==> src/rtl/lcd_status_scheduler.sv <==
// Drives the 16x2 status LCD byte-writer: line 1 shows the highest-priority CPU
// status message, line 2 shows the DATA snapshot as "0x" plus 8 hex digits.
module lcd_status_scheduler #(
    parameter int unsigned REFRESH_CYCLES = 5000000
) (
    input  logic        iCLK,
    input  logic        iRST,
    input  logic        isHalt,
    input  logic        isInsert,
    input  logic        isBios,
    input  logic        isTransf,
    input  logic [31:0] iDATA,
    output logic        oWR_REQ,
    output logic        oWR_RS,
    output logic [7:0]  oWR_BYTE,
    input  logic        iWR_ACK,
    output logic        oBUSY,
    output logic [2:0]  oMSG_ID
);

    localparam int unsigned CNT_W = $clog2(REFRESH_CYCLES);
    localparam int unsigned IDX_W = 6;
    localparam logic [IDX_W-1:0] LAST_IDX = IDX_W'(33);
    localparam logic [CNT_W-1:0] CNT_LAST = CNT_W'(REFRESH_CYCLES - 1);

    localparam logic [2:0] MSG_RUN    = 3'd0;
    localparam logic [2:0] MSG_TRANSF = 3'd1;
    localparam logic [2:0] MSG_BIOS   = 3'd2;
    localparam logic [2:0] MSG_INSERT = 3'd3;
    localparam logic [2:0] MSG_HALT   = 3'd4;

    typedef enum logic [1:0] {IDLE, START, ISSUE, NEXT} state_t;

    state_t           state, state_n;
    logic [IDX_W-1:0] idx, idx_n;
    logic [CNT_W-1:0] cnt, cnt_n;
    logic             pending, pending_n;
    logic [31:0]      snap, snap_n;
    logic [2:0]       msg_n;
    logic             req_n, rs_n, busy_n;
    logic [7:0]       byte_n;
    logic [2:0]       sel_msg_c;

    // Fixed priority: HALT > INSERT > BIOS > TRANSF > RUN
    always_comb begin
        if (isHalt)        sel_msg_c = MSG_HALT;
        else if (isInsert) sel_msg_c = MSG_INSERT;
        else if (isBios)   sel_msg_c = MSG_BIOS;
        else if (isTransf) sel_msg_c = MSG_TRANSF;
        else               sel_msg_c = MSG_RUN;
    end

    // {rs, byte} for one position of the 34-byte screen sequence
    function automatic logic [8:0] seq_byte(input logic [IDX_W-1:0] i,
                                            input logic [2:0] msg,
                                            input logic [31:0] data);
        logic [127:0] text;
        logic [127:0] text_sh;
        logic [31:0]  data_sh;
        logic [3:0]   pos;
        logic [2:0]   dig;
        logic [3:0]   nib;
        logic [8:0]   res;
        case (msg)
            MSG_HALT:   text = {"HALT", {12{8'h20}}};
            MSG_INSERT: text = {"INSERT DATA", {5{8'h20}}};
            MSG_BIOS:   text = {"BIOS", {12{8'h20}}};
            MSG_TRANSF: text = {"TRANSFER", {8{8'h20}}};
            default:    text = {"RUNNING", {9{8'h20}}};
        endcase
        pos     = 4'(i - IDX_W'(1));
        text_sh = text << {pos, 3'b000};
        dig     = 3'(i - IDX_W'(20));
        data_sh = data << {dig, 2'b00};
        nib     = data_sh[31:28];
        res     = {1'b1, 8'h20};
        if (i == IDX_W'(0))        res = {1'b0, 8'h80};
        else if (i <= IDX_W'(16))  res = {1'b1, text_sh[127:120]};
        else if (i == IDX_W'(17))  res = {1'b0, 8'hC0};
        else if (i == IDX_W'(18))  res = {1'b1, 8'h30};
        else if (i == IDX_W'(19))  res = {1'b1, 8'h78};
        else if (i <= IDX_W'(27))  res = (nib < 4'd10) ? {1'b1, 8'h30 + {4'h0, nib}}
                                                       : {1'b1, 8'h37 + {4'h0, nib}};
        return res;
    endfunction

    always_ff @(posedge iCLK or posedge iRST) begin
        if (iRST) begin
            state    <= IDLE;
            idx      <= '0;
            cnt      <= '0;
            pending  <= 1'b1;
            snap     <= '0;
            oMSG_ID  <= MSG_RUN;
            oWR_REQ  <= 1'b0;
            oWR_RS   <= 1'b0;
            oWR_BYTE <= 8'h00;
            oBUSY    <= 1'b0;
        end else begin
            state    <= state_n;
            idx      <= idx_n;
            cnt      <= cnt_n;
            pending  <= pending_n;
            snap     <= snap_n;
            oMSG_ID  <= msg_n;
            oWR_REQ  <= req_n;
            oWR_RS   <= rs_n;
            oWR_BYTE <= byte_n;
            oBUSY    <= busy_n;
        end
    end

    // Next state; REQ/RS/BYTE are computed for the cycle they will be visible in
    always_comb begin
        state_n   = state;
        idx_n     = idx;
        cnt_n     = '0;
        pending_n = pending | (sel_msg_c != oMSG_ID);
        snap_n    = snap;
        msg_n     = oMSG_ID;
        busy_n    = oBUSY;
        req_n     = 1'b0;
        rs_n      = oWR_RS;
        byte_n    = oWR_BYTE;
        case (state)
            IDLE: begin
                if (pending || cnt == CNT_LAST) state_n = START;
                else                            cnt_n   = cnt + CNT_W'(1);
            end
            START: begin
                msg_n          = sel_msg_c;
                snap_n         = iDATA;
                pending_n      = 1'b0;
                idx_n          = '0;
                busy_n         = 1'b1;
                req_n          = 1'b1;
                {rs_n, byte_n} = seq_byte(IDX_W'(0), sel_msg_c, iDATA);
                state_n        = ISSUE;
            end
            ISSUE: begin
                req_n = 1'b1;
                if (iWR_ACK) begin
                    req_n   = 1'b0;
                    state_n = NEXT;
                end
            end
            NEXT: begin
                if (idx == LAST_IDX) begin
                    busy_n  = 1'b0;
                    state_n = IDLE;
                end else begin
                    idx_n          = idx + IDX_W'(1);
                    req_n          = 1'b1;
                    {rs_n, byte_n} = seq_byte(idx_n, oMSG_ID, snap);
                    state_n        = ISSUE;
                end
            end
            default: state_n = IDLE;
        endcase
    end

endmodule

==> config.mk <==
export PLATFORM = asap7
export DESIGN_NAME = lcd_status_scheduler
export DESIGN_NICKNAME = d
export VERILOG_FILES = /design/src/rtl/lcd_status_scheduler.sv
export SDC_FILE = /design/constraint.sdc
export NUM_CORES = 1
export LEC_CHECK = 0
export ABC_AREA = 1
export BUFFER_PORTS_ARGS = -buffer_cell BUFx2_ASAP7_75t_R
export CORE_UTILIZATION = 60
export CORNER = BC
export DETAILED_ROUTE_END_ITERATION = 8
export MAX_ROUTING_LAYER = M5
export PLACE_DENSITY = 0.87
export SLEW_MARGIN = 10
export SYNTH_ARGS = -nofsm -noshare
export SYNTH_HDL_FRONTEND = slang
export SYNTH_SLANG_ARGS = --single-unit
==> constraint.sdc <==
# times in ps, capacitances in fF
create_clock -name iCLK -period 440 [get_ports iCLK]
set_input_delay 22 -clock iCLK [delete_from_list [all_inputs] [get_ports iCLK]]
set_output_delay 22 -clock iCLK [all_outputs]
set_load 5 [all_outputs]
==> results of run 1 <==
[metrics by stage]
step | hold slack [ps] | total power [uW] | utilization (%) | setup WS (ps)
floorplan | 24.9 | 770 | - | 213
global placement | 36.7 | 814 | 67.6 | 161
detailed placement | 36.8 | 822 | 67.6 | 158
CTS | 3.56 | 1020 | 73.1 | 154
global route | 3.17 | 1060 | 73.1 | 142
finish | 5.05 | 1020 | 73.1 | 149
[cell usage in the layout, fill, tap and decap left out, types with 2 or more instances in the layout]
cell	count
OA21x2	12
BUFx8	2
OR2x2	2
TIEHIx1	78
OAI21x1	34
NOR3x1	23
AO21x1	53
INVx1	67
NOR2x1	111
BUFx2	120
AO32x1	4
INVx4	2
AND4x1	6
INVx5	2
AND3x1	20
NAND2x1	60
BUFx4	9
BUFx3	5
NOR2x2	3
AND2x2	19
XOR2x2	8
DFFASRHQNx1	78
NAND3x1	7
INVx2	5
AOI21x1	27
INVx3	2
OR4x1	2
[critical path, stage by stage, from the launching register on]
cell and delay, ps:
DFFASRHQNx1 84, BUFx3 39, INVx5 19, NOR2x1 25, NAND2x1 16, NAND2x1 9
OAI21x1 11, NAND2x1 12, NAND3x1 16, NAND2x1 10, NOR2x1 9, OAI21x1 9
NAND2x1 10
[report_power, final]
group,internal (uW),leakage (uW),switching (uW)
sequential,231,0.00876,40.6
clock,90.0,0.00146,98.3
combinational,212,0.0330,349
[logic make-up (layout without fill, tap and decap cells)]
kind of cell              Yosys count  in the layout
and+or+nand+nor                   257            257
buffers and inverters              96            215
AOI/OAI and AO/OA                 134            134
xor gates and xnor gates           10             10
DFF                                78             78
other                               1             78
[state kept, by name, indices dropped and copies added (netlist names), 2 cells and up]
signal / count
cnt: 23
idx: 6
state: 2
snap: 32
oMSG_ID: 3
oWR_BYTE: 8
[worst max-delay path by stage]
| stage | cells past startpoint | slack (ps) | start | endpoint |
|---|---|---|---|---|
| floorplan | 1 | 213 | iRST | pending$_DFF_PP1_ |
| global placement | 9 | 161 | idx[0]$_DFFE_PP0P_ | oWR_BYTE[6]$_DFFE_PP0P_ |
| detailed placement | 9 | 158 | idx[0]$_DFFE_PP0P_ | oWR_BYTE[6]$_DFFE_PP0P_ |
| CTS | 9 | 154 | idx[0]$_DFFE_PP0P_ | oWR_BYTE[6]$_DFFE_PP0P_ |
| global route | 12 | 142 | idx[0]$_DFFE_PP0P_ | oWR_BYTE[2]$_DFFE_PP0P_ |
| finish | 12 | 149 | idx[0]$_DFFE_PP0P_ | oWR_BYTE[2]$_DFFE_PP0P_ |
[layout make-up]
class | count | area (um^2)
Multi-Input combinational cell | 401 | 40.7
Timing Repair Buffer | 125 | 9.19
Clock inverter | 4 | 0.335
Tie cell | 78 | 3.41
Fill cell | 584 | 33.3
Clock buffer | 12 | 1.50
Tap cell | 82 | 2.39
Inverter | 74 | 3.41
Sequential cell | 78 | 29.6
[synthesized netlist by cell type, drive strengths merged]
cell	number	share of area, %
NAND2	61	7.1
TIEHI	1	0.058
AO32	4	0.62
XNOR2	1	0.21
NAND3	7	1.5
AND3	20	2.3
OAI22	1	0.19
BUF	22	2.7
OA211	1	0.15
AOI21	27	4.2
OR4	2	0.27
INV	74	4.5
OA21	12	1.6
DFFASRHQN	78	39
AND4	6	0.81
AND2	19	2.2
XOR2	9	1.9
OAI21	34	5.2
AO22	1	0.17
NOR3	23	4.9
AND5	1	0.15
AO21	53	6.1
OR5	1	0.15
OR3	1	0.12
OR2	2	0.23
NOR2	114	13
AOI22	1	0.19
[per-layer routing]
layer | vias up | wire length [um] | part of all wire (%)
M7 | - | 0 | 0
M6 | 0 | 0 | 0
M5 | 0 | 40 | 2.7
M4 | 42 | 146 | 10
M3 | 364 | 733 | 50
M2 | 2992 | 539 | 37
M1 | 2156 | - | -
[what timing repair did]
| item | CTS | global route |
|---|---|---|
| hold buffers | 68 | 0 |
| hold endpoints to repair | 52 | 0 |
| gates resized for setup | 0 | 0 |
==> results.cfg, run 1 <==
[run_status]
outcome = finished, final reports clean

[sta]
hold_violations = 0
worstMarginPinSlew_ps = 225
period_share_pct = 66.1
fin_crit_ps = 291
setup_viol = 0
grt_setup_unrepaired = no
fin_tns_setup_ps = 0
fin_skew_ps = 3.04
relSlewSlack_pct = 29.7
max_freq_mhz = 3440
report.final.slew_viol_count = 0

[power_and_ir_drop]
peakVddDrop_uv = 9190
p_per_area_mw_per_mm2 = 11300
p_leak_uw = 0.0432

[finish]
antennaDiodeCount = 0
final_cells = 854
area_growth_pct = 19.6
layout.nets = 806
final_area_um2 = 90.5
drive_above_1_share_pct = 25.3

[placed_design]
placedCellCount = 770
hpwlAfterDp_mm = 1.04
io_buffers = 52
placed_area_um2 = 83.7
routabilityCongestion = 0.678

[clock_network]
clk_pin_slew_worst_paths_ps = 19
cts_made_buffers = 9
clock_latency_ps = 49
cts_setup_buffers = 0
cts_tree = done
clock-sinks = 78
htreeDepth = 3
root_buffer = BUFx4
cts_buffer_depth = 2

[critical_path]
r2r_start = idx[0]$_DFFE_PP0P_
crit_type = reg2reg
r2r-end = oWR_BYTE[2]$_DFFE_PP0P_
r2r_cells = 12
r2r_setup_slack_ps = 149
startpoint_type = flop
path_max_fanout = 15
critPathArrivalTime_ps = 327
cp-end-kind = flop
required_ps = 477

[die]
die_x_um = 13.2
dieArea_um2 = 175
die_h_um = 13.2
coreArea_um2 = 124
num_rows = 41
start_util_pct = 61.1
ioPinCount = 53

[yosys]
syn_inst = 576
synth-seq-cells = 78
synth_area_per_cell_um2 = 0.131
yosys.area_share.simple_pct = 33.1
synth_xor_area_share_pct = 2.14
yosys.area_share.adder_pct = 0
synth_comb_area_leader = simple AND/OR/NAND/NOR gates
ys_seq_area_share_pct = 39.1
synth_compound_area_share_pct = 18.5
syn_area_um2 = 75.7
yosys_warnings = 1
ys_types = 37

[hold_path]
hold_class = in2reg
hold_end = oMSG_ID[1]$_DFFE_PP0P_
hold_depth = 4
holdCritStartpoint = isBios

[grt]
gr-max-usage-layer = M2
gr-total-overflow = 0
gr-usage-m2_pct = 26.0
grt_max_degree = 59
grt_pass1_wl_mm = 2.44
m4_usage_pct = 2.47
track_usage_pct = 13.9
grt_pass1_vias = 5119
grtUsagem3_pct = 20.8

[detailed_routing]
ant_nets = 0
routed_wl_mm = 1.46
firstDrtPassIters = 4
wl_per_cell_um = 1.71
dr_total_vias = 5554
via_per_inst = 6.50
drcViolationCount = 0
drtIter0Drc = 135

[flow_run]
drv_cap = 0
Power figures use the tool's default switching activity.
==> run 2: changes to the inputs <==
Settings changed: CORE_UTILIZATION 60 to 55, PLACE_DENSITY 0.87 to 0.84.
Clock period 440 ps to 265 ps, I/O delays scaled along.
==> results.cfg, run 2 (same netlist as run 1, synthesis figures left out) <==
[placed_design]
io_buffers = 52
placed_area_um2 = 84.9
routabilityCongestion = 0.668
hpwlAfterDp_mm = 1.12

[finish]
nFillCells = 674
largest_reg_flops = 32
top_register = snap
fin_util_pct = 69.8
drive_above_1_share_pct = 29.6
reg.largest.list = snap: 32 flops, cnt: 23 flops, oWR_BYTE: 8 flops
final_area_um2 = 94.5
layout_commonest_cell = BUFx2
antennaDiodeCount = 0
layout.nets = 855
final_cell_mix = BUFx2 (158), NOR2x1 (111), DFFASRHQNx1 (78), TIEHIx1 (78), INVx1 (67)
area_growth_pct = 24.9

[clock_network]
cts_setup_buffers = 0
clk_pin_slew_worst_paths_ps = 17
htreeDepth = 3
root_buffer = BUFx4
cts_made_buffers = 9
clock_latency_ps = 49
cts_tree = done
cts_buffer_depth = 2
clock-sinks = 78

[detailed_routing]
wl_per_cell_um = 1.72
ant_nets = 0
drcViolationCount = 0
dr_total_vias = 5800
firstDrtPassIters = 3
routed_wl_mm = 1.56
drtIter0Drc = 166
via_per_inst = 6.40

[power_and_ir_drop]
p_clk_share_pct = 18.5
p_per_area_mw_per_mm2 = 18400
p_sw_uw = 808
swShare_pct = 46.5
finalPower_uw = 1740
seqPwrFrac_pct = 24.7
combPwrFrac_pct = 56.8
intPower_uw = 931
peakVddDrop_uv = 8170
p_leak_uw = 0.0462

[grt]
grt_pass1_vias = 5519
grt_pass1_wl_mm = 2.57
gr-total-overflow = 0
track_usage_pct = 13.6
grt_max_degree = 32

[sta]
period_share_pct = 96.7
fin_skew_ps = 3.58
max_freq_mhz = 3900
fin_crit_ps = 256
hold_violations = 0
holdWs_ps = 2.81
worstMarginPinSlew_ps = 99.9
fin_tns_setup_ps = 0
grt_setup_unrepaired = no
setup_viol = 0
report.final.slew_viol_count = 0
relSlewSlack_pct = 68.8

[die]
die_h_um = 13.7
num_rows = 43
dieArea_um2 = 188
die_x_um = 13.7
coreArea_um2 = 135
start_util_pct = 55.9
ioPinCount = 53

[critical_path]
critPathArrivalTime_ps = 291
path_max_fanout = 17
required_ps = 300
cp-end-kind = flop
startpoint_type = flop
crit_type = reg2reg

[flow_run]
drv_cap = 0

[hold_path]
hold_class = in2reg

[run_status]
outcome = finished, final reports clean
-- run 2: changes by cell type in the layout (fill, tap and decap cells not counted) --
cell    change
BUFx2      +38
BUFx3       +8
BUFx6f      +2
BUFx12      +1
BUFx4f      +1
INVx4       -1
INVx5       -1
-- run 2: power by group through the flow --
stage | clock network (uW) | registers [uW] | logic [uW]
after floorplan | 0 | 421 | 857
after global placement | 0 | 437 | 934
after detailed placement | 0 | 437 | 946
after CTS | 324 | 428 | 981
after global routing | 339 | 431 | 1030
final | 322 | 429 | 989
-- run 2: metal layers --
metal  track usage (%)  wire length, um
M2                24.3              558
M3                20.9              787
M4                2.81              167
M5                2.82               45
M6                   -                0
M7                   -                0
-- run 2: path summary, 6_finish.rpt --
check	start	end	slack, ps	depth (start not counted)
worst max-delay path	idx[0]$_DFFE_PP0P_	oWR_BYTE[5]$_DFFE_PP0P_	9	10
max in group asynchronous	iRST	idx[4]$_DFFE_PP0P_	189	6
worst max register to register	idx[0]$_DFFE_PP0P_	oWR_BYTE[5]$_DFFE_PP0P_	9	10
min in group asynchronous	iRST	snap[26]$_DFFE_PP0P_	9	5
worst min-delay path	isHalt	oMSG_ID[2]$_DFFE_PP0P_	3	4
worst min register to register	oWR_BYTE[7]$_DFFE_PP0P_	oWR_BYTE[7]$_DFFE_PP0P_	40	1
-- run 2: layout make-up --
class | instances | area (um^2) | area share [%]
flip-flops and latches | 78 | 29.6 | 31.3
inverters | 74 | 3.41 | 3.61
tie cells | 78 | 3.41 | 3.61
clock inverters | 2 | 0.146 | 0.154
multi-input cells | 401 | 40.7 | 43.0
repair buffers | 174 | 13.1 | 13.8
clock buffers | 13 | 1.74 | 1.84
well taps | 86 | 2.51 | 2.65
-- run 2: per-stage QoR --
step,std cells,setup WS [ps]
after floorplan,653,40.7
after global placement,785,21.0
after detailed placement,785,17.4
after CTS,902,15.2
after global routing,906,0.616
final,906,8.65
-- run 2: what timing repair did --
item                                    CTS  global route
gates resized for setup                   0             1
hold endpoints to repair                 55             4
hold buffers                            102             4
endpoints found under the setup margin    0             1
-- run 2: worst max-delay path: stages, from the launching register on --
cell and delay [ps]:
DFFASRHQNx1 55, BUFx3 34, NAND2x2 34, NOR2x1 16, NOR2x1 13, AOI21x1 13, NOR2x2 15, AOI21x1 20
NAND3x1 15, AOI21x1 10, OAI21x1 10
==> run 3: changes to the inputs <==
Settings changed: CORE_ASPECT_RATIO set to 1.25.
==> results.cfg, run 3 (same netlist as run 1, synthesis figures left out) <==
[finish]
final_area_um2 = 92.8
nFillCells = 670
top_register = snap
area_growth_pct = 22.6
reg.largest.list = snap: 32 flops, cnt: 23 flops, oWR_BYTE: 8 flops
layout.nets = 829
drive_above_1_share_pct = 27.2
final_cell_mix = BUFx2 (129), NOR2x1 (111), DFFASRHQNx1 (78), TIEHIx1 (78), INVx1 (67)
layout_commonest_cell = BUFx2
antennaDiodeCount = 0
final_cells = 889
largest_reg_flops = 32

[critical_path]
crit_type = reg2reg
path_max_fanout = 11
critPathArrivalTime_ps = 288
cp-end-kind = flop
required_ps = 299
startpoint_type = flop

[grt]
grt_max_degree = 37
grt_pass1_vias = 5433
track_usage_pct = 13.0
gr-total-overflow = 0
grt_pass1_wl_mm = 2.47

[detailed_routing]
wl_per_cell_um = 1.68
via_per_inst = 6.37
drcViolationCount = 0
ant_nets = 0
routedLengthm2_um = 539
wl_m4_um = 113
routed_wl_mm = 1.49
firstDrtPassIters = 4
wl_m3_um = 805
drtIter0Drc = 124
dr_total_vias = 5666

[hold_path]
hold_class = in2reg

[sta]
grt_setup_unrepaired = no
holdWs_ps = 0.622
setup_ws_ps = 10.7
fin_skew_ps = 3.62
fin_crit_ps = 254
setup_viol = 0
fin_tns_setup_ps = 0
worstMarginPinSlew_ps = 105
max_freq_mhz = 3930
period_share_pct = 96.0
relSlewSlack_pct = 67.1
report.final.slew_viol_count = 0
hold_violations = 0

[placed_design]
placedCellCount = 797
place_ws_ps = 13.9
io_buffers = 52
routabilityCongestion = 0.685
placed_area_um2 = 85.3
hpwlAfterDp_mm = 1.09

[die]
dieArea_um2 = 189
die_x_um = 12.5
ioPinCount = 53
die_h_um = 15.1
coreArea_um2 = 135
start_util_pct = 56.0
num_rows = 48

[clock_network]
htreeDepth = 3
cts_made_buffers = 9
cts_tree = done
clk_pin_slew_worst_paths_ps = 17
clock_latency_ps = 49
cts_buffer_depth = 2
root_buffer = BUFx4
clock-sinks = 78

[power_and_ir_drop]
p_leak_uw = 0.0449
p_per_area_mw_per_mm2 = 18500
peakVddDrop_uv = 9640

[run_status]
outcome = finished, final reports clean

[flow_run]
drv_cap = 0
[run 3: layout make-up]
| class | count | area [um^2] | share of cell area (%) |
|---|---|---|---|
| multi-input combinational | 401 | 40.7 | 43.9 |
| sequential | 78 | 29.6 | 31.9 |
| timing repair buffer | 148 | 11.2 | 12.0 |
| inverter | 74 | 3.41 | 3.68 |
| tie | 78 | 3.41 | 3.68 |
| tap | 96 | 2.80 | 3.02 |
| clock buffer | 12 | 1.56 | 1.68 |
| clock inverter | 2 | 0.175 | 0.189 |
[run 3: path summary, 6_finish.rpt]
path / start / end / slack (ps) / depth (start not counted)
min in group asynchronous: iRST / snap[20]$_DFFE_PP0P_ / 9 / 5
worst min-delay path: iDATA[13] / snap[13]$_DFFE_PP0P_ / 0.6 / 4
worst max-delay path: idx[1]$_DFFE_PP0P_ / oWR_BYTE[0]$_DFFE_PP0P_ / 11 / 9
worst max register to register: idx[1]$_DFFE_PP0P_ / oWR_BYTE[0]$_DFFE_PP0P_ / 11 / 9
worst min register to register: oWR_BYTE[7]$_DFFE_PP0P_ / oWR_BYTE[7]$_DFFE_PP0P_ / 40 / 1
max in group asynchronous: iRST / oWR_RS$_DFFE_PP0P_ / 224 / 5
[run 3: stage by stage]
step | total power, uW | util [%]
5_1_grt | 1780 | 68.7
3_5_place_dp | 1380 | 63.1
2_1_floorplan | 1280 | -
4_1_cts | 1710 | 68.4
6_report | 1720 | 68.7
3_3_place_gp | 1370 | 63.1
[run 3: timing repair]
item / CTS / global route
setup buffers: 0 / 1
endpoints found under the hold margin: 46 / 4
gates resized for setup: 0 / 1
endpoints found under the setup margin: 0 / 3
hold buffers: 73 / 4
[run 3: critical path, cell delays in order (launching register included)]
cell and delay [ps]:
DFFASRHQNx1 65, BUFx3 35, XNOR2x2 32, OAI21x1 11, AOI21x1 11, NOR2x1 17, AOI21x1 25, XOR2x1 21
AOI21x1 10, OAI21x1 9
[run 3: layer usage]
metal  up-vias  share of wire [%]  track usage [%]
M7           -                  0                -
M4          41                7.6             2.05
M1        2200                  -                -
M5           0                2.4             2.19
M2        3111                 36             22.9
M3         314                 54             21.4
M6           0                  0                -
[run 3: power breakdown]
part	internal [uW]	leakage, uW	switching [uW]	total [uW]
Sequential	383	0.00876	45.6	429
Clock	153	0.00142	152	305
Combinational	374	0.0347	611	985
Total	910	0.0449	809	1720
